[config.mk]
export PLATFORM = asap7
export DESIGN_NAME = time_counter_flat
export DESIGN_NICKNAME = d
export VERILOG_FILES = /design/src/rtl/time_counter_if.sv /design/src/rtl/time_counter.sv /design/src/flat_wrapper.sv
export SDC_FILE = /design/constraint.sdc
export NUM_CORES = 1
export LEC_CHECK = 0
export ABC_AREA = 1
export BUFFER_PORTS_ARGS = -buffer_cell BUFx4_ASAP7_75t_R
export CAP_MARGIN = 20
export CORE_MARGIN = 2
export CORE_UTILIZATION = 55
export CORNER = TC
export CTS_CLUSTER_SIZE = 8
export DETAILED_ROUTE_END_ITERATION = 7
export PLACE_DENSITY = 0.79
export SYNTH_ARGS = -nofsm -noshare
export SYNTH_HDL_FRONTEND = slang
export SYNTH_SLANG_ARGS = --single-unit
[constraint.sdc]
# times in ps, capacitances in fF
create_clock -name CLK -period 466 [get_ports CLK]
set_clock_uncertainty 20 [all_clocks]
set_input_delay 93.2 -clock CLK [delete_from_list [all_inputs] [get_ports CLK]]
set_output_delay 93.2 -clock CLK [all_outputs]
set_load 0.5 [all_outputs]
[src/rtl/time_counter_if.sv]
// Control and display bundle between the mode state machine, time_counter and the display driver.
interface time_counter_if;
  logic       EN1HZ;
  logic       EN2HZ;
  logic       sec_resetl;
  logic       min_inc;
  logic       hour_inc;
  logic       sec_onoff;
  logic       min_onoff;
  logic       hour_onoff;
  logic [3:0] SEC1;
  logic [3:0] SEC10;
  logic [3:0] MIN1;
  logic [3:0] MIN10;
  logic [3:0] HOUR1;
  logic [3:0] HOUR10;
  logic       SEC_BLANK;
  logic       MIN_BLANK;
  logic       HOUR_BLANK;

  // Controller / stimulus side: drives enables and commands, observes digits and blanking.
  modport master (
    output EN1HZ, EN2HZ, sec_resetl, min_inc, hour_inc,
    output sec_onoff, min_onoff, hour_onoff,
    input  SEC1, SEC10, MIN1, MIN10, HOUR1, HOUR10,
    input  SEC_BLANK, MIN_BLANK, HOUR_BLANK
  );

  // Counter side.
  modport slave (
    input  EN1HZ, EN2HZ, sec_resetl, min_inc, hour_inc,
    input  sec_onoff, min_onoff, hour_onoff,
    output SEC1, SEC10, MIN1, MIN10, HOUR1, HOUR10,
    output SEC_BLANK, MIN_BLANK, HOUR_BLANK
  );
endinterface

[src/rtl/time_counter.sv]
// BCD seconds/minutes/hours counter with set-mode increments and per-field blink blanking.
module time_counter #(
  parameter int unsigned HOURS = 24
) (
  input logic           CLK,
  input logic           RESETL,
  time_counter_if.slave bus
);

  localparam int unsigned HOUR_LAST      = HOURS - 1;
  localparam logic [3:0]  HOUR_LAST_TENS = 4'(HOUR_LAST / 10);
  localparam logic [3:0]  HOUR_LAST_ONES = 4'(HOUR_LAST % 10);
  localparam logic [3:0]  SM_LAST_TENS   = 4'd5;
  localparam logic [3:0]  SM_LAST_ONES   = 4'd9;
  localparam logic [7:0]  SM_LAST        = {SM_LAST_TENS, SM_LAST_ONES};

  // Two-digit BCD increment: ones wraps 9->0 into tens, whole field wraps after its last value.
  function automatic logic [7:0] bcd_inc(input logic [7:0] v,
                                         input logic [3:0] last_tens,
                                         input logic [3:0] last_ones);
    logic [7:0] r;
    if (v == {last_tens, last_ones}) begin
      r = 8'h00;
    end else if (v[3:0] >= 4'd9) begin
      r = {v[7:4] + 4'd1, 4'd0};
    end else begin
      r = {v[7:4], v[3:0] + 4'd1};
    end
    return r;
  endfunction

  logic [7:0] r_sec;
  logic [7:0] r_min;
  logic [7:0] r_hour;
  logic       r_min_inc_q;
  logic       r_hour_inc_q;
  logic       r_blink;

  logic       w_min_edge;
  logic       w_hour_edge;
  logic       w_sec_carry;
  logic       w_min_carry;
  logic [7:0] w_sec_next;
  logic [7:0] w_min_step;
  logic [7:0] w_min_next;
  logic [7:0] w_hour_step;
  logic [7:0] w_hour_next;

  // Rising-edge detect on the set-mode increment levels.
  assign w_min_edge  = bus.min_inc  & ~r_min_inc_q;
  assign w_hour_edge = bus.hour_inc & ~r_hour_inc_q;

  // Seconds: synchronous hold-at-zero has priority; carry only on a real 59->00 tick.
  always_comb begin
    w_sec_next  = r_sec;
    w_sec_carry = 1'b0;
    if (!bus.sec_resetl) begin
      w_sec_next = 8'h00;
    end else if (bus.EN1HZ) begin
      w_sec_next  = bcd_inc(r_sec, SM_LAST_TENS, SM_LAST_ONES);
      w_sec_carry = (r_sec == SM_LAST);
    end
  end

  // Minutes: seconds carry first, then the set edge; only the seconds carry can feed hours.
  always_comb begin
    w_min_step  = r_min;
    w_min_carry = 1'b0;
    if (w_sec_carry) begin
      w_min_step  = bcd_inc(r_min, SM_LAST_TENS, SM_LAST_ONES);
      w_min_carry = (r_min == SM_LAST);
    end
    w_min_next = w_min_step;
    if (w_min_edge) begin
      w_min_next = bcd_inc(w_min_step, SM_LAST_TENS, SM_LAST_ONES);
    end
  end

  // Hours: minute carry and set edge each add one, modulo HOURS; no onward carry.
  always_comb begin
    w_hour_step = r_hour;
    if (w_min_carry) begin
      w_hour_step = bcd_inc(r_hour, HOUR_LAST_TENS, HOUR_LAST_ONES);
    end
    w_hour_next = w_hour_step;
    if (w_hour_edge) begin
      w_hour_next = bcd_inc(w_hour_step, HOUR_LAST_TENS, HOUR_LAST_ONES);
    end
  end

  // Time-of-day registers; the whole carry chain settles in one edge.
  always_ff @(posedge CLK or negedge RESETL) begin
    if (!RESETL) begin
      r_sec  <= 8'h00;
      r_min  <= 8'h00;
      r_hour <= 8'h00;
    end else begin
      r_sec  <= w_sec_next;
      r_min  <= w_min_next;
      r_hour <= w_hour_next;
    end
  end

  // Edge-detect history; cleared so a level already high after reset counts once.
  always_ff @(posedge CLK or negedge RESETL) begin
    if (!RESETL) begin
      r_min_inc_q  <= 1'b0;
      r_hour_inc_q <= 1'b0;
    end else begin
      r_min_inc_q  <= bus.min_inc;
      r_hour_inc_q <= bus.hour_inc;
    end
  end

  // Blink phase toggles at 2 Hz.
  always_ff @(posedge CLK or negedge RESETL) begin
    if (!RESETL) begin
      r_blink <= 1'b0;
    end else if (bus.EN2HZ) begin
      r_blink <= ~r_blink;
    end
  end

  assign bus.SEC1   = r_sec[3:0];
  assign bus.SEC10  = r_sec[7:4];
  assign bus.MIN1   = r_min[3:0];
  assign bus.MIN10  = r_min[7:4];
  assign bus.HOUR1  = r_hour[3:0];
  assign bus.HOUR10 = r_hour[7:4];

  // Blanking follows onoff combinationally so leaving set mode un-blanks at once.
  assign bus.SEC_BLANK  = ~bus.sec_onoff  & r_blink;
  assign bus.MIN_BLANK  = ~bus.min_onoff  & r_blink;
  assign bus.HOUR_BLANK = ~bus.hour_onoff & r_blink;

endmodule

[src/flat_wrapper.sv]
// flat-port wrapper written by rule: the top's interface ports become plain ports
module time_counter_flat 
#(
  parameter int unsigned HOURS = 24
)
  (CLK, RESETL, bus_EN1HZ, bus_EN2HZ, bus_sec_resetl, bus_min_inc, bus_hour_inc, bus_sec_onoff, bus_min_onoff, bus_hour_onoff, bus_SEC1, bus_SEC10, bus_MIN1, bus_MIN10, bus_HOUR1, bus_HOUR10, bus_SEC_BLANK, bus_MIN_BLANK, bus_HOUR_BLANK);
  time_counter_if bus_i ();
  input logic CLK;
  input logic RESETL;
  input wire logic [$bits(bus_i.EN1HZ)-1:0] bus_EN1HZ;
  input wire logic [$bits(bus_i.EN2HZ)-1:0] bus_EN2HZ;
  input wire logic [$bits(bus_i.sec_resetl)-1:0] bus_sec_resetl;
  input wire logic [$bits(bus_i.min_inc)-1:0] bus_min_inc;
  input wire logic [$bits(bus_i.hour_inc)-1:0] bus_hour_inc;
  input wire logic [$bits(bus_i.sec_onoff)-1:0] bus_sec_onoff;
  input wire logic [$bits(bus_i.min_onoff)-1:0] bus_min_onoff;
  input wire logic [$bits(bus_i.hour_onoff)-1:0] bus_hour_onoff;
  output wire logic [$bits(bus_i.SEC1)-1:0] bus_SEC1;
  output wire logic [$bits(bus_i.SEC10)-1:0] bus_SEC10;
  output wire logic [$bits(bus_i.MIN1)-1:0] bus_MIN1;
  output wire logic [$bits(bus_i.MIN10)-1:0] bus_MIN10;
  output wire logic [$bits(bus_i.HOUR1)-1:0] bus_HOUR1;
  output wire logic [$bits(bus_i.HOUR10)-1:0] bus_HOUR10;
  output wire logic [$bits(bus_i.SEC_BLANK)-1:0] bus_SEC_BLANK;
  output wire logic [$bits(bus_i.MIN_BLANK)-1:0] bus_MIN_BLANK;
  output wire logic [$bits(bus_i.HOUR_BLANK)-1:0] bus_HOUR_BLANK;
  assign bus_i.EN1HZ = bus_EN1HZ;
  assign bus_i.EN2HZ = bus_EN2HZ;
  assign bus_i.sec_resetl = bus_sec_resetl;
  assign bus_i.min_inc = bus_min_inc;
  assign bus_i.hour_inc = bus_hour_inc;
  assign bus_i.sec_onoff = bus_sec_onoff;
  assign bus_i.min_onoff = bus_min_onoff;
  assign bus_i.hour_onoff = bus_hour_onoff;
  assign bus_SEC1 = bus_i.SEC1;
  assign bus_SEC10 = bus_i.SEC10;
  assign bus_MIN1 = bus_i.MIN1;
  assign bus_MIN10 = bus_i.MIN10;
  assign bus_HOUR1 = bus_i.HOUR1;
  assign bus_HOUR10 = bus_i.HOUR10;
  assign bus_SEC_BLANK = bus_i.SEC_BLANK;
  assign bus_MIN_BLANK = bus_i.MIN_BLANK;
  assign bus_HOUR_BLANK = bus_i.HOUR_BLANK;
  time_counter #(.HOURS(HOURS)) u_core (.CLK(CLK), .RESETL(RESETL), .bus(bus_i));
endmodule
[asap7_excerpts/config.mk]
# From asap7/config.mk (excerpt)
# A value set with ?= is a default, which the design's own settings replace.
export DONT_USE_CELLS          = *x1p*_ASAP7* *xp*_ASAP7*
export DONT_USE_CELLS          += SDF* ICG*
export IO_PLACER_H             ?= M4
export IO_PLACER_V             ?= M5
export MIN_ROUTING_LAYER       ?= M2
export MIN_CLK_ROUTING_LAYER   ?= M4
export MAX_ROUTING_LAYER       ?= M7
[asap7_excerpts/tech.lef]
# From asap7/lef/asap7_tech_1x_201209.lef (excerpt)
LAYER M1
  TYPE ROUTING ;
  DIRECTION VERTICAL ;
  PITCH 0.036 ;
  WIDTH 0.018 ;
END M1
LAYER M2
  TYPE ROUTING ;
  DIRECTION HORIZONTAL ;
  WIDTH 0.018 ;
  PITCH 0.045 0.036 ;
END M2
LAYER M3
  TYPE ROUTING ;
  DIRECTION VERTICAL ;
  PITCH 0.036 ;
  WIDTH 0.018 ;
END M3
LAYER M4
  TYPE ROUTING ;
  DIRECTION HORIZONTAL ;
  PITCH 0.048 ;
  WIDTH 0.024 ;
END M4
LAYER M5
  TYPE ROUTING ;
  DIRECTION VERTICAL ;
  PITCH 0.048 ;
  WIDTH 0.024 ;
END M5
LAYER M6
  TYPE ROUTING ;
  DIRECTION HORIZONTAL ;
  PITCH 0.064 ;
  WIDTH 0.032 ;
END M6
LAYER M7
  TYPE ROUTING ;
  DIRECTION VERTICAL ;
  PITCH 0.064 ;
  WIDTH 0.032 ;
  TYPE ROUTING ;
  DIRECTION VERTICAL ;
END M7
# From asap7/lef/asap7sc7p5t_28_R_1x_220121a.lef (excerpt)
SITE asap7sc7p5t
  CLASS CORE ;
  SIZE 0.054 BY 0.270 ;
END asap7sc7p5t
[asap7_excerpts/setRC.tcl]
# From asap7/setRC.tcl (excerpt)
# kohm/um and fF/um, for estimates until the routed wires are extracted.
set_layer_rc -layer M2 -resistance 4.62311E-02 -capacitance 1.84542E-01
set_layer_rc -layer M3 -resistance 3.63251E-02 -capacitance 1.53955E-01
set_layer_rc -layer M4 -resistance 2.03083E-02 -capacitance 1.89434E-01
set_layer_rc -layer M5 -resistance 1.93005E-02 -capacitance 1.71593E-01
set_layer_rc -layer M6 -resistance 1.18619E-02 -capacitance 1.76146E-01
set_layer_rc -layer M7 -resistance 1.25311E-02 -capacitance 1.47030E-01
set_wire_rc -signal -resistance 3.23151E-02 -capacitance 1.73323E-01
set_wire_rc -clock -resistance 5.13971E-02 -capacitance 1.44549E-01
[asap7_excerpts/cells.lib]
/* An excerpt, not the whole library; the values are those that the flow read. Cells: for some kinds
   of gate, the type with the most instances after synthesis of run 1. It also covers part of the
   worst setup path after synthesis of run 1. Some of that path's arcs have their delay table, with
   only the index points near the path's slews and loads. Where several tables fit an arc's edges,
   the slowest sets its delay; tables that set no delay on this path are left out. The other tables
   are samples, cut to their first index points. Units and nominal conditions, the same in each
   file, are given once. Everything else is left out. */
/* asap7/lib/NLDM/asap7sc7p5t_AO_RVT_TT_nldm_211120.lib.gz */
library (asap7sc7p5t_AO_RVT_TT_nldm_211120) {
  delay_model : table_lookup;
  capacitive_load_unit (1,ff);
  leakage_power_unit : "1pW";
  time_unit : "1ps";
  voltage_unit : "1V";
  nom_temperature : 25;
  nom_voltage : 0.7;
  operating_conditions (PVT_0P7V_25C) {
    process : 1;
    temperature : 25;
    voltage : 0.7;
  }
  lu_table_template (delay_template_7x7_x1) {
    variable_1 : input_net_transition;
    variable_2 : total_output_net_capacitance;
  }
  cell (AOI21x1_ASAP7_75t_R) {
    area : 0.11664;
    pin (Y) {
      direction : output;
      function : "(!A1 * !B) + (!A2 * !B)";
      timing () {
        related_pin : "A2";
        timing_sense : negative_unate;
        timing_type : combinational;
        cell_rise (delay_template_7x7_x1) {
          index_1 ("10, 20");
          index_2 ("1.44, 2.88, 5.76, 11.52");
          values ( \
            "14.4887, 20.0967, 31.2791, 53.5571", \
            "17.1697, 22.8172, 33.9947, 56.2696" \
          );
        }
      }
    }
    pin (A1) {
      direction : input;
      capacitance : 1.11252;
    }
    pin (A2) {
      direction : input;
      capacitance : 0.963289;
    }
    pin (B) {
      direction : input;
      capacitance : 1.13437;
    }
  }
}
/* asap7/lib/NLDM/asap7sc7p5t_INVBUF_RVT_TT_nldm_220122.lib.gz */
library (asap7sc7p5t_INVBUF_RVT_TT_nldm_211120) {
  cell (INVx1_ASAP7_75t_R) {
    area : 0.04374;
    leakage_power () {
      value : 51.1588;
    }
    pin (Y) {
      direction : output;
      function : "!A";
    }
    pin (A) {
      direction : input;
      capacitance : 0.619928;
    }
  }
}
/* asap7/lib/NLDM/asap7sc7p5t_SEQ_RVT_TT_nldm_220123.lib */
library (asap7sc7p5t_SEQ_RVT_TT_nldm_220123) {
  lu_table_template (delay_template_7x7) {
    variable_1 : input_net_transition;
    variable_2 : total_output_net_capacitance;
  }
  power_lut_template (passive_power_template_7x1) {
    variable_1 : input_transition_time;
  }
  cell (DFFASRHQNx1_ASAP7_75t_R) {
    area : 0.37908;
    leakage_power () {
      value : 288.555;
    }
    pin (QN) {
      direction : output;
      function : "IQN";
      timing () {
        related_pin : "CLK";
        timing_sense : non_unate;
        timing_type : rising_edge;
        cell_fall (delay_template_7x7) {
          index_1 ("5, 10");
          index_2 ("2.88, 5.76");
          values ( \
            "67.2161, 80.6453", \
            "68.9454, 82.3745" \
          );
        }
      }
    }
    pin (CLK) {
      direction : input;
      capacitance : 0.462899;
      internal_power () {
        when : "(!D * !RESETN * !SETN * !QN)";
        rise_power (passive_power_template_7x1) {
          index_1 ("5, 10, 20");
          values ( \
            "0.267014, 0.264108, 0.259228" \
          );
        }
      }
    }
    pin (D) {
      direction : input;
      capacitance : 0.561679;
    }
    pin (RESETN) {
      direction : input;
      capacitance : 0.73979;
    }
    pin (SETN) {
      direction : input;
      capacitance : 1.07945;
    }
    ff (IQN,IQNN) {
      clear : "!SETN";
      clocked_on : "CLK";
      next_state : "!D";
      preset : "!RESETN";
    }
  }
}
/* asap7/lib/NLDM/asap7sc7p5t_SIMPLE_RVT_TT_nldm_211120.lib.gz */
library (asap7sc7p5t_SIMPLE_RVT_TT_nldm_211120) {
  lu_table_template (delay_template_7x7_x1) {
    variable_1 : input_net_transition;
    variable_2 : total_output_net_capacitance;
  }
  cell (AND2x4_ASAP7_75t_R) {
    area : 0.1458;
    pin (Y) {
      direction : output;
      function : "(A * B)";
      timing () {
        related_pin : "A";
        timing_sense : positive_unate;
        timing_type : combinational;
        cell_rise (delay_template_7x7_x1) {
          index_1 ("20, 40");
          index_2 ("2.88, 5.76");
          values ( \
            "22.5396, 26.1256", \
            "26.273, 29.9718" \
          );
        }
      }
    }
    pin (A) {
      direction : input;
      capacitance : 1.02282;
    }
    pin (B) {
      direction : input;
      capacitance : 0.986417;
    }
  }
  cell (NAND2x1_ASAP7_75t_R) {
    area : 0.08748;
    leakage_power () {
      value : 91.2355;
    }
    pin (Y) {
      direction : output;
      function : "(!A) + (!B)";
      timing () {
        related_pin : "A";
        timing_sense : negative_unate;
        timing_type : combinational;
        cell_rise (delay_template_7x7_x1) {
          index_1 ("40, 80");
          index_2 ("1.44, 2.88");
          values ( \
            "25.3203, 32.1452", \
            "34.8475, 43.9521" \
          );
        }
      }
      timing () {
        related_pin : "B";
        timing_sense : negative_unate;
        timing_type : combinational;
        cell_rise (delay_template_7x7_x1) {
          index_1 ("20, 40, 80");
          index_2 ("1.44, 2.88");
          values ( \
            "16.7799, 22.6515", \
            "22.5123, 29.8862", \
            "30.6965, 40.686" \
          );
        }
      }
    }
    pin (A) {
      direction : input;
      capacitance : 0.990183;
    }
    pin (B) {
      direction : input;
      capacitance : 0.990331;
    }
  }
  cell (NOR2x1_ASAP7_75t_R) {
    area : 0.08748;
    leakage_power () {
      value : 82.0628;
    }
    pin (Y) {
      direction : output;
      function : "(!A * !B)";
    }
    pin (A) {
      direction : input;
      capacitance : 1.00136;
    }
    pin (B) {
      direction : input;
      capacitance : 1.01718;
    }
  }
  cell (NOR2x2_ASAP7_75t_R) {
    area : 0.1458;
    pin (Y) {
      direction : output;
      function : "(!A * !B)";
      timing () {
        related_pin : "B";
        timing_sense : negative_unate;
        timing_type : combinational;
        cell_fall (delay_template_7x7_x1) {
          index_1 ("10, 20, 40, 80, 160");
          index_2 ("1.44, 2.88, 5.76, 11.52, 23.04");
          values ( \
            "9.17407, 11.6296, 16.5004, 25.9813, 44.7766", \
            "11.8038, 14.945, 20.0166, 29.4381, 48.2054", \
            "15.4181, 19.7415, 26.3428, 36.6075, 55.2911", \
            "20.3562, 26.1443, 35.2838, 48.8873, 69.9344", \
            "27.1927, 35.0518, 47.4939, 66.1956, 94.2054" \
          );
        }
      }
    }
    pin (A) {
      direction : input;
      capacitance : 1.93079;
    }
    pin (B) {
      direction : input;
      capacitance : 2.05083;
    }
  }
  cell (XOR2x2_ASAP7_75t_R) {
    area : 0.16038;
    pin (Y) {
      direction : output;
      function : "(A * !B) + (!A * B)";
      timing () {
        related_pin : "A";
        timing_sense : negative_unate;
        timing_type : combinational;
        when : "B";
        cell_rise (delay_template_7x7_x1) {
          index_1 ("20, 40");
          index_2 ("1.44, 2.88");
          values ( \
            "37.0541, 40.8184", \
            "42.2355, 46.0374" \
          );
        }
      }
    }
    pin (A) {
      direction : input;
      capacitance : 0.920837;
    }
    pin (B) {
      direction : input;
      capacitance : 0.972031;
    }
  }
}
Word-level counts from Yosys, hierarchy flattened
Cells that the tools add are included.
- flip-flop bits (word level): 27
- input port bits: 10
- output and inout port bits: 27
- add/subtract/negate cells: 10
- $lt $le $gt $ge: 5
- equal/unequal tests: 7
- muxes and demuxes: 19
- bitwise logic cells: 11
- reductions and logical operators: 1
- operators by type and width (kind ; count):
    two-way mux 8 bit ; 16
    adder 4 x 1 -> 4 bit (second input constant) ; 10
    equality test 8 x 7 -> 1 bit (second input constant) ; 3
    greater-or-equal comparator 4 bit (second input constant) ; 5
    equality test 8 x 6 -> 1 bit (second input constant) ; 2
    inverter 1 bit ; 6
    AND 1 bit ; 5
    two-way mux 1 bit ; 3
    != test 3 x 1 -> 1 bit (second input constant) ; 1
    != test 2 bit (second input constant) ; 1
    AND reduction 2 bit ; 1

Longest topological paths before layout
Gate-level depths: netlist of run 1.
- word-level depth: 9
- gate-level depth with buffers: 13
- depth with buffers taken out: 13

Worst setup path after synthesis of run 1
OpenSTA, ideal clock, no wires.
- path type: reg2reg
- from: reg u_core.r_sec[1]
- to: reg u_core.r_hour[6]
- data arrival time: 344.2 ps
- slack: 83.0 ps
- cell stages (with the launch flop): 11
- buffers on the path: 0
- clock period less this slack: 383.0 ps
- cell sequence: DFFASRHQNx1 -> NAND2x1 -> NOR2x1 -> NAND3x2 -> NOR2x2 -> NAND2x1 -> AND2x4 -> NOR2x2 -> AOI21x1 -> NAND3x2 -> XOR2x2
- cells in the longest elaborated chain, start to end: 9
- elaborated cells on any way between the ends: 11
- classes of those cells: add/sub (1); order compare (1); eq/ne (2); mux (7)
- ends and longest elaborated chain (element ; line ; text):
    start, declared ; time_counter.sv:32 ; logic [7:0] r_sec;
    start signal, assigned ; time_counter.sv:98 ; r_sec <= w_sec_next;
    equality test 8 x 7 -> 1 bit * ; time_counter.sv:61 ; w_sec_carry = (r_sec == SM_LAST);
    two-way mux 1 bit * ; time_counter.sv:59 ; end else if (bus.EN1HZ) begin
    two-way mux 1 bit * ; time_counter.sv:57 ; if (!bus.sec_resetl) begin
    two-way mux 1 bit * ; time_counter.sv:69 ; if (w_sec_carry) begin
    two-way mux 8 bit * ; time_counter.sv:82 ; if (w_min_carry) begin
    adder 4 x 1 -> 4 bit or greater-or-equal comparator 4 bit (tied branches) ; time_counter.sv:25, time_counter.sv:24 ;
    two-way mux 8 bit ; time_counter.sv:24 ; end else if (v[3:0] >= 4'd9) begin
    two-way mux 8 bit ; time_counter.sv:22 ; if (v == {last_tens, last_ones}) begin
    two-way mux 8 bit * ; time_counter.sv:86 ; if (w_hour_edge) begin
    via u_core.w_hour_next[6] ; time_counter.sv:47 ; logic [7:0] w_hour_next;
    end signal, assigned ; time_counter.sv:100 ; r_hour <= w_hour_next;
    end, declared ; time_counter.sv:34 ; logic [7:0] r_hour;
Mark *: on every way through the listed nets, which the timed path passes. The rest lies on a longest branch.
A chain may end at the register's enable or synchronous reset.

Final worst setup path of run 1
Ends and elaborated chain as after synthesis.

Use of the excerpt's cells after synthesis of run 1
- cells by type (library cell ; count ; area of all instances (um^2)):
    NOR2x1 ; 48 ; 4.199
    NAND2x1 ; 38 ; 3.324
    INVx1 ; 38 ; 1.662
    DFFASRHQNx1 ; 27 ; 10.235
    XOR2x2 ; 17 ; 2.726
    AOI21x1 ; 15 ; 1.750
    NOR2x2 ; 5 ; 0.729
    AND2x4 ; 2 ; 0.292
    other types (24) ; 104 ; 11.737
    all cells ; 294 ; 36.654

Cell delays on the worst setup path before layout of run 1
OpenSTA, ideal clock, no wires.
- path type: reg2reg
- clock arrival at the launching flip-flop: 0.0 ps
- arcs (library cell ; timing arc ; edge in and out ; input slew (ps) ; load capacitance (fF) ; arc delay (ps)):
    DFFASRHQNx1 ; CLK -> QN ; rise -> fall ; 0.0 ; 4.23 ; 71.8
    NAND2x1 ; A -> Y ; fall -> rise ; 46.7 ; 1.92 ; 29.3
    NOR2x1 ; A -> Y ; rise -> fall ; 31.8 ; 2.48 ; 23.7
    NAND3x2 ; B -> Y ; fall -> rise ; 26.4 ; 9.77 ; 37.3
    NOR2x2 ; B -> Y ; rise -> fall ; 56.7 ; 8.65 ; 35.9
    NAND2x1 ; B -> Y ; fall -> rise ; 41.4 ; 2.01 ; 25.8
    AND2x4 ; A -> Y ; rise -> rise ; 28.9 ; 4.01 ; 25.6
    NOR2x2 ; B -> Y ; rise -> fall ; 14.5 ; 1.78 ; 11.0
    AOI21x1 ; A2 -> Y ; fall -> rise ; 15.2 ; 5.70 ; 32.5
    NAND3x2 ; A -> Y ; rise -> fall ; 58.7 ; 1.91 ; 16.2
    XOR2x2 ; A -> Y ; fall -> rise ; 21.1 ; 0.56 ; 35.0
- data arrival time: 344.2 ps
- required time: 427.1 ps
- slack: 83.0 ps

==> impl_metrics.prom, run 1 <==
# TYPE chip_impl_metric gauge
chip_impl_metric{name="grt_first_pass_wirelength",unit="um"} 1110
chip_impl_info{name="min_path_type",value="in -> reg"} 1
chip_impl_metric{name="clock_latency",unit="ps"} 52
chip_impl_metric{name="hold_violations",unit=""} 0
chip_impl_metric{name="grt_start_max_net_pins",unit=""} 28
chip_impl_info{name="timing.hold.worst_endpoint",value="u_core.r_min_inc_q$_DFF_PN0_"} 1
chip_impl_info{name="critical_path_class",value="reg -> reg"} 1
chip_impl_metric{name="tightestPinTransition",unit="ps"} 79.7
chip_impl_metric{name="clk_path_buf_depth",unit=""} 2
chip_impl_metric{name="yosysSeqAreaShare",unit=""} 0.279
chip_impl_metric{name="setup_viol",unit=""} 0
chip_impl_metric{name="clock_h_tree_levels",unit=""} 1
chip_impl_metric{name="detailroute.wirelength.m4",unit="um"} 58
chip_impl_metric{name="drt-pass1-iter-count",unit=""} 4
chip_impl_metric{name="via_per_inst",unit=""} 5.99
chip_impl_metric{name="synth_seq_cells",unit=""} 27
chip_impl_metric{name="fmax",unit="MHz"} 2400
chip_impl_metric{name="yosys.cell_types.count",unit=""} 32
chip_impl_metric{name="synth.cell_area",unit="um^2"} 36.7
chip_impl_metric{name="n_antenna_cell",unit=""} 0
chip_impl_metric{name="routedWlPerCell",unit="um"} 1.58
chip_impl_metric{name="cts.clk_slew.worst_paths",unit="ps"} 47
chip_impl_metric{name="hold-worst-slack",unit="ps"} 21.6
chip_impl_metric{name="hold_path_depth",unit=""} 1
chip_impl_metric{name="design.die.area",unit="um^2"} 148
chip_impl_info{name="synth_area_leader",value="DFFASRHQNx1_ASAP7_75t_R"} 1
chip_impl_metric{name="number_of_instances_in_the_synthesized_netlist",unit=""} 294
chip_impl_metric{name="grt.total_usage",unit=""} 0.0555
chip_impl_info{name="outcome",value="finished, final reports clean"} 1
chip_impl_metric{name="cts_inserted_buffers",unit=""} 3
chip_impl_metric{name="cp.arrival",unit="ps"} 440
chip_impl_metric{name="synth-warning-count",unit=""} 1
chip_impl_metric{name="reg2regPathDepth",unit=""} 10
chip_impl_metric{name="finalWeightedCongestion",unit=""} 0.574
chip_impl_metric{name="report.power.total",unit="mW"} 0.480
chip_impl_info{name="ctsRootBufferMaster",value="BUFx2_ASAP7_75t_R"} 1
chip_impl_metric{name="finalNetCount",unit=""} 370
chip_impl_info{name="maxUsedRoutingLayer",value="M5"} 1
chip_impl_metric{name="rows",unit=""} 29
chip_impl_metric{name="drt-initial-drc-count",unit=""} 55
chip_impl_metric{name="route.antenna.remaining_nets",unit=""} 0
chip_impl_info{name="worst_path_max_delay_cell",value="DFFASRHQNx1_ASAP7_75t_R"} 1
chip_impl_metric{name="required",unit="ps"} 489
chip_impl_metric{name="cts_sinks",unit=""} 27
chip_impl_metric{name="max_cap_viol_count",unit=""} 0
chip_impl_info{name="critical_path.cell_chain",value="NAND2x1 > NOR2x1 > NAND3x2 > NOR2x2 > NAND2x1 > AND2x4 > NOR2x2 > AOI21x1 > NAND3x2 > XOR2x2"} 1
chip_impl_metric{name="post-place-cells",unit=""} 413
chip_impl_metric{name="floorplan.io_pins",unit=""} 37
chip_impl_metric{name="layout.core_utilization",unit=""} 0.686
chip_impl_metric{name="r2r_setup_slack",unit="ps"} 49
chip_impl_metric{name="final-instance-count-excl-fill",unit=""} 417
chip_impl_info{name="rsz0062_at_grt",value="false"} 1
chip_impl_info{name="start_kind",value="register"} 1
chip_impl_metric{name="synth.avg_cell_area",unit="um^2"} 0.125
chip_impl_info{name="kind_of_capture_point_of_the_worst_setup_path",value="register"} 1
chip_impl_info{name="worst_r2r_endpoint",value="u_core.r_hour[6]$_DFF_PN0_"} 1
chip_impl_metric{name="routed_wirelength",unit="um"} 659
chip_impl_metric{name="m3_wirelength",unit="um"} 337
chip_impl_metric{name="via_count",unit=""} 2499
chip_impl_info{name="yosys_most_used_dff",value="DFFASRHQNx1_ASAP7_75t_R"} 1
chip_impl_metric{name="power_per_cell_area",unit="nW/um^2"} 11000
chip_impl_metric{name="final_layout_size_suffix_gt1_frac",unit=""} 0.301
chip_impl_metric{name="final_period_minus_worst_setup_slack",unit="ps"} 417
chip_impl_info{name="yosysMostFrequentCell",value="NOR2x1_ASAP7_75t_R"} 1
chip_impl_metric{name="die_height",unit="um"} 12.2
chip_impl_metric{name="grt_overflow_total",unit=""} 0
chip_impl_metric{name="worstPathMaxFanout",unit=""} 10
chip_impl_metric{name="synth_to_final_area_change",unit="%"} 18.7
chip_impl_metric{name="largest_stage_delay_worst_path",unit="ps"} 88
chip_impl_metric{name="floorplan.die.width",unit="um"} 12.2
chip_impl_metric{name="grt_pass1_vias",unit=""} 2383
chip_impl_info{name="worstHoldStart",value="bus_min_inc"} 1
chip_impl_metric{name="timing.final.crit_share",unit=""} 0.895
chip_impl_metric{name="dp_hpwl",unit="um"} 561
chip_impl_metric{name="port_buffers",unit=""} 36
chip_impl_metric{name="cts_hold_buffers",unit=""} 0
chip_impl_info{name="synth.area.top_cells",value="DFFASRHQNx1_ASAP7_75t_R, NOR2x1_ASAP7_75t_R, NAND2x1_ASAP7_75t_R"} 1
chip_impl_metric{name="drt-m2-wl",unit="um"} 250
chip_impl_info{name="cts_tree",value="built"} 1
chip_impl_metric{name="post_cts.repair.setup_buffers",unit=""} 0
chip_impl_metric{name="slew_headroom",unit=""} 0.751
chip_impl_metric{name="std_cell_core_area",unit="um^2"} 63.4
chip_impl_metric{name="yosysTopAreaCellShare",unit=""} 0.279
chip_impl_metric{name="cts-resized-gates",unit=""} 0
chip_impl_metric{name="drc",unit=""} 0
chip_impl_metric{name="async_reset_ff_frac",unit=""} 1.00
chip_impl_metric{name="power.leakage",unit="nW"} 31.1
chip_impl_info{name="netlist_top_cells_count",value="NOR2x1_ASAP7_75t_R, INVx1_ASAP7_75t_R, NAND2x1_ASAP7_75t_R, DFFASRHQNx1_ASAP7_75t_R"} 1
chip_impl_info{name="regToRegStartpoint",value="u_core.r_sec[1]$_DFFE_PN0P_"} 1
chip_impl_metric{name="ir_drop",unit="uV"} 2580
chip_impl_metric{name="floorplan.initialDensity",unit=""} 0.578
chip_impl_metric{name="fin_tns_setup",unit="ps"} 0
chip_impl_metric{name="timing.final.max_slew_violations",unit=""} 0
==> report_power, final <==
part / total, mW / internal [mW] / leakage [nW] / switching [mW]
Combinational: 0.318 / 0.148 / 26.1 / 0.169
Sequential: 0.126 / 0.0893 / 4.49 / 0.0365
Clock: 0.0367 / 0.0157 / 0.512 / 0.0210
Total: 0.480 / 0.253 / 31.1 / 0.227
==> cell families after synthesis <==
group / synth area share
AOI/OAI and AO/OA: 0.160
xor gates and xnor gates: 0.0835
buffers and inverters: 0.0728
DFF: 0.279
other: 0.00119
and+or+nand+nor: 0.403
==> critical path, delay by kind of cell, from the launching register on <==
family | cells | cell delay (ps)
AOI/OAI and AO/OA | 1 | 34
DFF | 1 | 88
and+or+nand+nor | 8 | 223
xor gates and xnor gates | 1 | 35
==> layout make-up <==
type	count	area [um^2]
Timing Repair Buffer	36	3.67
Tap cell	58	1.69
Multi-Input combinational cell	214	23.7
Inverter	51	2.60
Tie cell	27	1.18
Sequential cell	27	10.2
Clock buffer	4	0.423
Fill cell	351	19.9
==> worst max path at each step <==
| stage | from | endpoint | slack, ps | depth (start not counted) |
|---|---|---|---|---|
| floorplan | u_core.r_sec[1]$_DFFE_PN0P_ | u_core.r_hour[6]$_DFF_PN0_ | 83 | 10 |
| global placement | bus_sec_resetl | u_core.r_hour[6]$_DFF_PN0_ | 47 | 11 |
| detailed placement | bus_sec_resetl | u_core.r_hour[6]$_DFF_PN0_ | 41 | 11 |
| CTS | u_core.r_sec[1]$_DFFE_PN0P_ | u_core.r_hour[6]$_DFF_PN0_ | 51 | 10 |
| global route | u_core.r_sec[1]$_DFFE_PN0P_ | u_core.r_hour[6]$_DFF_PN0_ | 36 | 10 |
| finish | u_core.r_sec[1]$_DFFE_PN0P_ | u_core.r_hour[6]$_DFF_PN0_ | 49 | 10 |
==> cell usage in the layout, fill, tap and decap left out, types with 8 or more instances in the layout <==
| cell | instances |
|---|---|
| OAI21x1_ASAP7_75t_R | 17 |
| AOI21x1_ASAP7_75t_R | 15 |
| XOR2x2_ASAP7_75t_R | 17 |
| NAND2x1_ASAP7_75t_R | 38 |
| TIEHIx1_ASAP7_75t_R | 27 |
| AND2x2_ASAP7_75t_R | 12 |
| BUFx4_ASAP7_75t_R | 36 |
| INVx1_ASAP7_75t_R | 38 |
| AND3x1_ASAP7_75t_R | 9 |
| DFFASRHQNx1_ASAP7_75t_R | 27 |
| AO21x1_ASAP7_75t_R | 8 |
| NAND3x1_ASAP7_75t_R | 9 |
| NOR2x1_ASAP7_75t_R | 48 |
==> flip-flops by register name (all words and copies together) (netlist names) <==
signal	cells
u_core.r_hour_inc_q	1
u_core.r_min_inc_q	1
u_core.r_hour	8
u_core.r_min	8
u_core.r_blink	1
u_core.r_sec	8
==> through the flow <==
| stage | setup WS, ps | cell area [um^2] |
|---|---|---|
| 2_1_floorplan | 83.0 | 37.8 |
| 3_3_place_gp | 46.9 | 43.1 |
| 3_5_place_dp | 41.1 | 43.1 |
| 4_1_cts | 50.5 | 43.5 |
| 5_1_grt | 36.4 | 43.5 |
| 6_report | 49.0 | 43.5 |
==> per-layer routing <==
layer / up-vias / global-route usage
M7: - / 0
M6: 0 / 0
M5: 0 / 0.00987
M4: 21 / 0.0216
M3: 103 / 0.115
M2: 1357 / 0.121
M1: 1018 / -
No activity file was read; power rests on OpenSTA's default activity.
==> run 2, diff against run 1 <==
--- a/config.mk
+++ b/config.mk
@@ -8,12 +8,14 @@
 export ABC_AREA = 1
 export BUFFER_PORTS_ARGS = -buffer_cell BUFx4_ASAP7_75t_R
 export CAP_MARGIN = 20
+export CELL_PAD_IN_SITES_DETAIL_PLACEMENT = 1
+export CELL_PAD_IN_SITES_GLOBAL_PLACEMENT = 2
 export CORE_MARGIN = 2
-export CORE_UTILIZATION = 55
+export CORE_UTILIZATION = 38
 export CORNER = TC
 export CTS_CLUSTER_SIZE = 8
 export DETAILED_ROUTE_END_ITERATION = 7
-export PLACE_DENSITY = 0.79
+export PLACE_DENSITY = 0.83
 export SYNTH_ARGS = -nofsm -noshare
 export SYNTH_HDL_FRONTEND = slang
 export SYNTH_SLANG_ARGS = --single-unit
==> run 2 against run 1 <==
  * First-iteration DRC count shrank 35%
  * Core utilization is 21 points lower
  * Hold slack lost 1.9 ps
  * Clock power decreased by 17%
  * Flip-flop and latch count unchanged
  * Via count decreased by 1.1%
  * Worst setup slack got worse by 1.7 ps
  * Total power fell by 1.0%
  * Cell count is 2.9% higher
  * Cell area is 0.50% higher
  * Critical path depth unchanged
  * Sequential share of layout area fell by 0.12 points
  * Critical path type unchanged
==> impl_metrics.prom, run 2 (synthesized netlist as in run 1, its figures left out) <==
# TYPE chip_impl_metric gauge
chip_impl_metric{name="timing.final.crit_share",unit=""} 0.899
chip_impl_metric{name="grt_pass1_vias",unit=""} 2488
chip_impl_metric{name="floorplan.initialDensity",unit=""} 0.399
chip_impl_metric{name="drt-m2-wl",unit="um"} 287
chip_impl_metric{name="dpl-instance-area",unit="um^2"} 43.4
chip_impl_metric{name="finalWeightedCongestion",unit=""} 0.506
chip_impl_metric{name="largest_stage_delay_worst_path",unit="ps"} 88
chip_impl_info{name="critical_path_class",value="reg -> reg"} 1
chip_impl_info{name="layout.cells.most_common",value="NOR2x1_ASAP7_75t_R"} 1
chip_impl_metric{name="floorplan.die.width",unit="um"} 13.8
chip_impl_metric{name="clk_path_buf_depth",unit=""} 2
chip_impl_metric{name="grt.total_usage",unit=""} 0.0482
chip_impl_metric{name="share_comb_of_total_power",unit=""} 0.672
chip_impl_metric{name="power.leakage",unit="nW"} 30.9
chip_impl_metric{name="m3_wirelength",unit="um"} 394
chip_impl_metric{name="routedWlPerCell",unit="um"} 1.74
chip_impl_metric{name="required",unit="ps"} 486
chip_impl_info{name="worst_path_max_delay_cell",value="DFFASRHQNx1_ASAP7_75t_R"} 1
chip_impl_info{name="min_path_type",value="in -> reg"} 1
chip_impl_metric{name="design.die.area",unit="um^2"} 191
chip_impl_metric{name="post_cts.repair.setup_buffers",unit=""} 0
chip_impl_metric{name="cts.clk_slew.worst_paths",unit="ps"} 48
chip_impl_metric{name="floorplan.io_pins",unit=""} 37
chip_impl_metric{name="detailroute.wirelength.m4",unit="um"} 47
chip_impl_info{name="kind_of_capture_point_of_the_worst_setup_path",value="register"} 1
chip_impl_metric{name="final_design_area_no_fill",unit="um^2"} 43.7
chip_impl_metric{name="cp.arrival",unit="ps"} 439
chip_impl_info{name="rsz0062_at_grt",value="false"} 1
chip_impl_metric{name="power.internal",unit="mW"} 0.246
chip_impl_info{name="start_kind",value="register"} 1
chip_impl_metric{name="worstPathMaxFanout",unit=""} 10
chip_impl_metric{name="share_clk_of_total_power",unit=""} 0.064
chip_impl_metric{name="cts_sinks",unit=""} 27
chip_impl_metric{name="grt_first_pass_wirelength",unit="um"} 1210
chip_impl_metric{name="post-route-worst-setup-slack",unit="ps"} 47.3
chip_impl_metric{name="clock_h_tree_levels",unit=""} 1
chip_impl_info{name="cts_tree",value="built"} 1
chip_impl_metric{name="final-instance-count-excl-fill",unit=""} 429
chip_impl_metric{name="grt_start_max_net_pins",unit=""} 28
chip_impl_metric{name="clock_latency",unit="ps"} 53
chip_impl_info{name="mostFrequentLayoutCells",value="NOR2x1_ASAP7_75t_R, INVx1_ASAP7_75t_R, NAND2x1_ASAP7_75t_R"} 1
chip_impl_metric{name="r2r_setup_slack",unit="ps"} 47
chip_impl_metric{name="cts_inserted_buffers",unit=""} 3
chip_impl_metric{name="ir_drop",unit="uV"} 2590
chip_impl_metric{name="finalNetCount",unit=""} 370
chip_impl_metric{name="std_cell_core_area",unit="um^2"} 91.9
chip_impl_info{name="outcome",value="finished, final reports clean"} 1
chip_impl_metric{name="dp_hpwl",unit="um"} 639
chip_impl_metric{name="tightestPinTransition",unit="ps"} 84.0
chip_impl_metric{name="n_antenna_cell",unit=""} 0
chip_impl_metric{name="via_per_inst",unit=""} 5.76
chip_impl_metric{name="power_switching",unit="mW"} 0.229
chip_impl_info{name="ctsRootBufferMaster",value="BUFx2_ASAP7_75t_R"} 1
chip_impl_metric{name="fmax",unit="MHz"} 2390
chip_impl_metric{name="power_per_cell_area",unit="nW/um^2"} 10900
chip_impl_metric{name="die_height",unit="um"} 13.8
chip_impl_metric{name="via_count",unit=""} 2471
chip_impl_metric{name="cts_hold_buffers",unit=""} 0
chip_impl_info{name="critical_path.cell_chain",value="NAND2x1 > NOR2x1 > NAND3x2 > NOR2x2 > NAND2x1 > AND2x4 > NOR2x2 > AOI21x1 > NAND3x2 > XOR2x2"} 1
chip_impl_metric{name="drt-pass1-iter-count",unit=""} 2
chip_impl_metric{name="hold-worst-slack",unit="ps"} 19.6
chip_impl_metric{name="slew_headroom",unit=""} 0.738
chip_impl_metric{name="report.power.total",unit="mW"} 0.475
chip_impl_metric{name="hold_violations",unit=""} 0
chip_impl_metric{name="routed_wirelength",unit="um"} 747
chip_impl_metric{name="post-place-cells",unit=""} 425
chip_impl_metric{name="hold_path_depth",unit=""} 1
chip_impl_metric{name="port_buffers",unit=""} 36
chip_impl_metric{name="fin_tns_setup",unit="ps"} 0
chip_impl_metric{name="grt_overflow_total",unit=""} 0
chip_impl_metric{name="pre_cts_ws",unit="ps"} 40.9
chip_impl_metric{name="reg2regPathDepth",unit=""} 10
chip_impl_metric{name="rows",unit=""} 35
chip_impl_info{name="reg_top3",value="u_core.r_hour: 8 flops, u_core.r_min: 8 flops, u_core.r_sec: 8 flops"} 1
chip_impl_metric{name="layout.core_utilization",unit=""} 0.476
chip_impl_metric{name="max_cap_viol_count",unit=""} 0
chip_impl_metric{name="route.antenna.remaining_nets",unit=""} 0
chip_impl_metric{name="sw_frac_of_total",unit=""} 0.482
chip_impl_metric{name="drc",unit=""} 0
chip_impl_metric{name="timing.final.max_slew_violations",unit=""} 0
chip_impl_metric{name="synth_to_final_area_change",unit="%"} 19.3
chip_impl_metric{name="final_layout_size_suffix_gt1_frac",unit=""} 0.301
chip_impl_metric{name="timing.critical_path.buf_inv",unit=""} 0
chip_impl_metric{name="setup_viol",unit=""} 0
chip_impl_metric{name="drt-initial-drc-count",unit=""} 36
chip_impl_metric{name="cts-resized-gates",unit=""} 0
chip_impl_metric{name="critical_path_depth",unit=""} 10
chip_impl_metric{name="n_fill_cell",unit=""} 650
chip_impl_metric{name="sequentialPowerShare",unit=""} 0.264
chip_impl_metric{name="final_period_minus_worst_setup_slack",unit="ps"} 419
chip_impl_info{name="critical-path-top-delay-family",value="simple AND/OR/NAND/NOR gates"} 1
## run 2: power groups by stage
stage / clock network [mW] / registers [mW] / logic [mW]
global placement: 0 / 0.128 / 0.321
global route: 0.0332 / 0.128 / 0.339
CTS: 0.0314 / 0.126 / 0.325
detailed placement: 0 / 0.128 / 0.324
finish: 0.0303 / 0.125 / 0.319
floorplan: 0 / 0.123 / 0.257
## run 2: routing by layer
metal,part of all wire,global-route usage,vias up
M7,0,0,-
M6,0,0,0
M5,0.024,0.0119,0
M4,0.063,0.0175,20
M3,0.53,0.105,68
M2,0.38,0.0976,1364
M1,-,-,1019
## run 2: cell type report
type                            instances  area, um^2  area share
Tie cell                               27        1.18      0.0270
Inverter                               51        2.60      0.0594
Timing Repair Buffer                   36        3.67      0.0840
Multi-Input combinational cell        214        23.7       0.542
Sequential cell                        27        10.2       0.234
Clock buffer                            4       0.292     0.00667
Tap cell                               70        2.04      0.0467
## run 2: final timing paths
| kind | from | end |
|---|---|---|
| setup / recovery | u_core.r_sec[1]$_DFFE_PN0P_ | u_core.r_hour[6]$_DFF_PN0_ |
| hold / removal | bus_min_inc | u_core.r_min_inc_q$_DFF_PN0_ |
| setup reg to reg | u_core.r_sec[1]$_DFFE_PN0P_ | u_core.r_hour[6]$_DFF_PN0_ |
| hold reg to reg | u_core.r_hour_inc_q$_DFF_PN0_ | u_core.r_hour[7]$_DFF_PN0_ |
| max in group asynchronous | RESETL | u_core.r_hour[6]$_DFF_PN0_ |
| min in group asynchronous | RESETL | u_core.r_sec[4]$_DFFE_PN0P_ |
==> run 3, diff against run 2 <==
--- a/config.mk
+++ b/config.mk
@@ -13,6 +13,7 @@
 export CORE_MARGIN = 2
 export CORE_UTILIZATION = 38
 export CORNER = TC
+export CTS_BUF_LIST = BUFx16f_ASAP7_75t_R
 export CTS_CLUSTER_SIZE = 8
 export DETAILED_ROUTE_END_ITERATION = 7
 export PLACE_DENSITY = 0.83
==> run 3 against run 2 <==
  * Hold slack better by 24 ps
  * Flip-flop and latch count unchanged
  * Wire length grew 0.67%
  * Clock power up 130%
  * Maximum frequency is 1.2% higher
  * Count of clock-buffer cells in the layout decreased by 1
  * Largest cell class unchanged
  * Non-clock buffer count stayed put
  * Register-to-register slack improved by 5 ps
  * Worst setup slack better by 4.8 ps
  * First-iteration DRC count is 17% lower
  * Critical endpoint unchanged
==> impl_metrics.prom, run 3 (synthesized netlist as in run 1, its figures left out) <==
# TYPE chip_impl_metric gauge
chip_impl_metric{name="routed_wirelength",unit="um"} 752
chip_impl_metric{name="timing.final.max_slew_violations",unit=""} 0
chip_impl_info{name="worstHoldStart",value="bus_min_inc"} 1
chip_impl_metric{name="drc",unit=""} 0
chip_impl_metric{name="std_cell_core_area",unit="um^2"} 91.9
chip_impl_metric{name="clk_path_buf_depth",unit=""} 2
chip_impl_metric{name="power_per_cell_area",unit="nW/um^2"} 11600
chip_impl_info{name="cts_tree",value="built"} 1
chip_impl_metric{name="share_comb_of_total_power",unit=""} 0.618
chip_impl_metric{name="final-instance-count-excl-fill",unit=""} 429
chip_impl_metric{name="floorplan.initialDensity",unit=""} 0.399
chip_impl_metric{name="power_switching",unit="mW"} 0.233
chip_impl_metric{name="power.leakage",unit="nW"} 32.2
chip_impl_info{name="min_path_type",value="in -> reg"} 1
chip_impl_metric{name="tightestPinTransition",unit="ps"} 86.1
chip_impl_metric{name="fmax",unit="MHz"} 2420
chip_impl_metric{name="grt_overflow_total",unit=""} 0
chip_impl_metric{name="slew_headroom",unit=""} 0.731
chip_impl_metric{name="drt-pass1-iter-count",unit=""} 2
chip_impl_info{name="kind_of_capture_point_of_the_worst_setup_path",value="register"} 1
chip_impl_metric{name="cts-resized-gates",unit=""} 0
chip_impl_metric{name="final_period_minus_worst_setup_slack",unit="ps"} 414
chip_impl_metric{name="n_antenna_cell",unit=""} 0
chip_impl_metric{name="clock_h_tree_levels",unit=""} 1
chip_impl_info{name="layout.cells.most_common",value="NOR2x1_ASAP7_75t_R"} 1
chip_impl_metric{name="finalWeightedCongestion",unit=""} 0.506
chip_impl_metric{name="report.power.total",unit="mW"} 0.517
chip_impl_info{name="critical_path.cell_chain",value="NAND2x1 > NOR2x1 > NAND3x2 > NOR2x2 > NAND2x1 > AND2x4 > NOR2x2 > AOI21x1 > NAND3x2 > XOR2x2"} 1
chip_impl_metric{name="post_cts.repair.setup_buffers",unit=""} 0
chip_impl_metric{name="via_count",unit=""} 2458
chip_impl_metric{name="post-place-cells",unit=""} 425
chip_impl_metric{name="synth_to_final_area_change",unit="%"} 21.2
chip_impl_info{name="rsz0062_at_grt",value="false"} 1
chip_impl_metric{name="pre_cts_ws",unit="ps"} 40.9
chip_impl_info{name="ctsRootBufferMaster",value="BUFx16f_ASAP7_75t_R"} 1
chip_impl_metric{name="rows",unit=""} 35
chip_impl_info{name="timing.hold.worst_endpoint",value="u_core.r_min_inc_q$_DFF_PN0_"} 1
chip_impl_metric{name="required",unit="ps"} 467
chip_impl_metric{name="finalNetCount",unit=""} 370
chip_impl_info{name="outcome",value="finished, final reports clean"} 1
chip_impl_metric{name="fin_tns_setup",unit="ps"} 0
chip_impl_metric{name="hold_path_depth",unit=""} 1
chip_impl_metric{name="hold_violations",unit=""} 0
chip_impl_metric{name="floorplan.die.width",unit="um"} 13.8
chip_impl_metric{name="sw_frac_of_total",unit=""} 0.451
chip_impl_metric{name="via_per_inst",unit=""} 5.73
chip_impl_metric{name="final_layout_size_suffix_gt1_frac",unit=""} 0.298
chip_impl_metric{name="floorplan.io_pins",unit=""} 37
chip_impl_info{name="worst_path_max_delay_cell",value="DFFASRHQNx1_ASAP7_75t_R"} 1
chip_impl_metric{name="timing.final.crit_share",unit=""} 0.888
chip_impl_metric{name="port_buffers",unit=""} 36
chip_impl_metric{name="cts_sinks",unit=""} 27
chip_impl_info{name="regToRegStartpoint",value="u_core.r_sec[1]$_DFFE_PN0P_"} 1
chip_impl_metric{name="ir_drop",unit="uV"} 2970
chip_impl_metric{name="cts_hold_buffers",unit=""} 0
chip_impl_info{name="reg_top3",value="u_core.r_hour: 8 flops, u_core.r_min: 8 flops, u_core.r_sec: 8 flops"} 1
chip_impl_metric{name="die_height",unit="um"} 13.8
chip_impl_metric{name="cp.arrival",unit="ps"} 415
chip_impl_metric{name="reg2regPathDepth",unit=""} 10
chip_impl_metric{name="cts.clk_slew.worst_paths",unit="ps"} 13
chip_impl_info{name="critical_path_class",value="reg -> reg"} 1
chip_impl_metric{name="share_clk_of_total_power",unit=""} 0.137
chip_impl_metric{name="power.internal",unit="mW"} 0.284
chip_impl_metric{name="dp_hpwl",unit="um"} 639
chip_impl_metric{name="max_cap_viol_count",unit=""} 0
chip_impl_metric{name="grt_start_max_net_pins",unit=""} 28
chip_impl_metric{name="design.die.area",unit="um^2"} 191
chip_impl_info{name="start_kind",value="register"} 1
chip_impl_metric{name="grt_pass1_vias",unit=""} 2498
chip_impl_info{name="worst_r2r_endpoint",value="u_core.r_hour[6]$_DFF_PN0_"} 1
chip_impl_metric{name="routedWlPerCell",unit="um"} 1.75
chip_impl_metric{name="setup_viol",unit=""} 0
chip_impl_metric{name="post-route-worst-setup-slack",unit="ps"} 52.1
chip_impl_metric{name="grt_first_pass_wirelength",unit="um"} 1220
chip_impl_metric{name="cts_inserted_buffers",unit=""} 3
chip_impl_metric{name="sequentialPowerShare",unit=""} 0.245
chip_impl_info{name="mostFrequentLayoutCells",value="NOR2x1_ASAP7_75t_R, INVx1_ASAP7_75t_R, NAND2x1_ASAP7_75t_R"} 1
chip_impl_metric{name="worstPathMaxFanout",unit=""} 10
chip_impl_metric{name="drt-initial-drc-count",unit=""} 30
chip_impl_metric{name="largest_stage_delay_worst_path",unit="ps"} 79
chip_impl_metric{name="route.antenna.remaining_nets",unit=""} 0
chip_impl_metric{name="r2r_setup_slack",unit="ps"} 52
chip_impl_metric{name="clock_latency",unit="ps"} 39
chip_impl_metric{name="grt.total_usage",unit=""} 0.0484
-- run 3: changes by cell type in the layout (fill, tap and decap cells not counted), sizes merged --
cell and change:
BUF -1, INV +1
-- run 3: layout make-up --
type / count / area [um^2]
clock buffers: 3 / 0.962
repair buffers: 36 / 3.67
flip-flops and latches: 27 / 10.2
fillers: 645 / 47.4
well taps: 70 / 2.04
inverters: 51 / 2.60
tie cells: 27 / 1.18
multi-input cells: 214 / 23.7
clock inverters: 1 / 0.0437
-- run 3: worst max-delay path by stage --
stage / end / startpoint / depth (start not counted)
3_3_place_gp: u_core.r_hour[6]$_DFF_PN0_ / bus_sec_resetl / 11
4_1_cts: u_core.r_hour[6]$_DFF_PN0_ / u_core.r_sec[1]$_DFFE_PN0P_ / 10
6_report: u_core.r_hour[6]$_DFF_PN0_ / u_core.r_sec[1]$_DFFE_PN0P_ / 10
3_5_place_dp: u_core.r_hour[6]$_DFF_PN0_ / bus_sec_resetl / 11
5_1_grt: u_core.r_hour[6]$_DFF_PN0_ / u_core.r_sec[1]$_DFFE_PN0P_ / 10
2_1_floorplan: u_core.r_hour[6]$_DFF_PN0_ / u_core.r_sec[1]$_DFFE_PN0P_ / 10
-- run 3: stage by stage --
stage	util	hold slack, ps	instance area [um^2]
final	0.484	43.6	44.4
after global routing	0.484	43.3	44.4
after CTS	0.484	43.5	44.4
after global placement	0.473	54.5	43.4
after detailed placement	0.473	55.5	43.4
after floorplan	-	47.7	37.8
-- run 3: critical path: cells and delay by family, from the launching register on --
| kind | cells | cell delay [ps] |
|---|---|---|
| AOI/OAI and AO/OA | 1 | 34 |
| xor gates and xnor gates | 1 | 36 |
| and+or+nand+nor | 8 | 222 |
| DFF | 1 | 79 |
-- run 3: layer usage --
metal | vias to the layer above | GRT usage | wire (um) | part of all wire
M3 | 69 | 0.106 | 396 | 0.53
M6 | 0 | 0 | 0 | 0
M1 | 1018 | - | - | -
M7 | - | 0 | 0 | 0
M4 | 23 | 0.0182 | 45 | 0.060
M2 | 1348 | 0.0967 | 290 | 0.39
M5 | 0 | 0.0125 | 19 | 0.025
-- run 3: power groups by stage --
stage / clock network (mW) / registers, mW / logic [mW]
after global placement: 0 / 0.128 / 0.321
after floorplan: 0 / 0.123 / 0.257
after detailed placement: 0 / 0.128 / 0.324
after CTS: 0.0716 / 0.127 / 0.325
after global routing: 0.0733 / 0.129 / 0.339
final: 0.0707 / 0.127 / 0.319
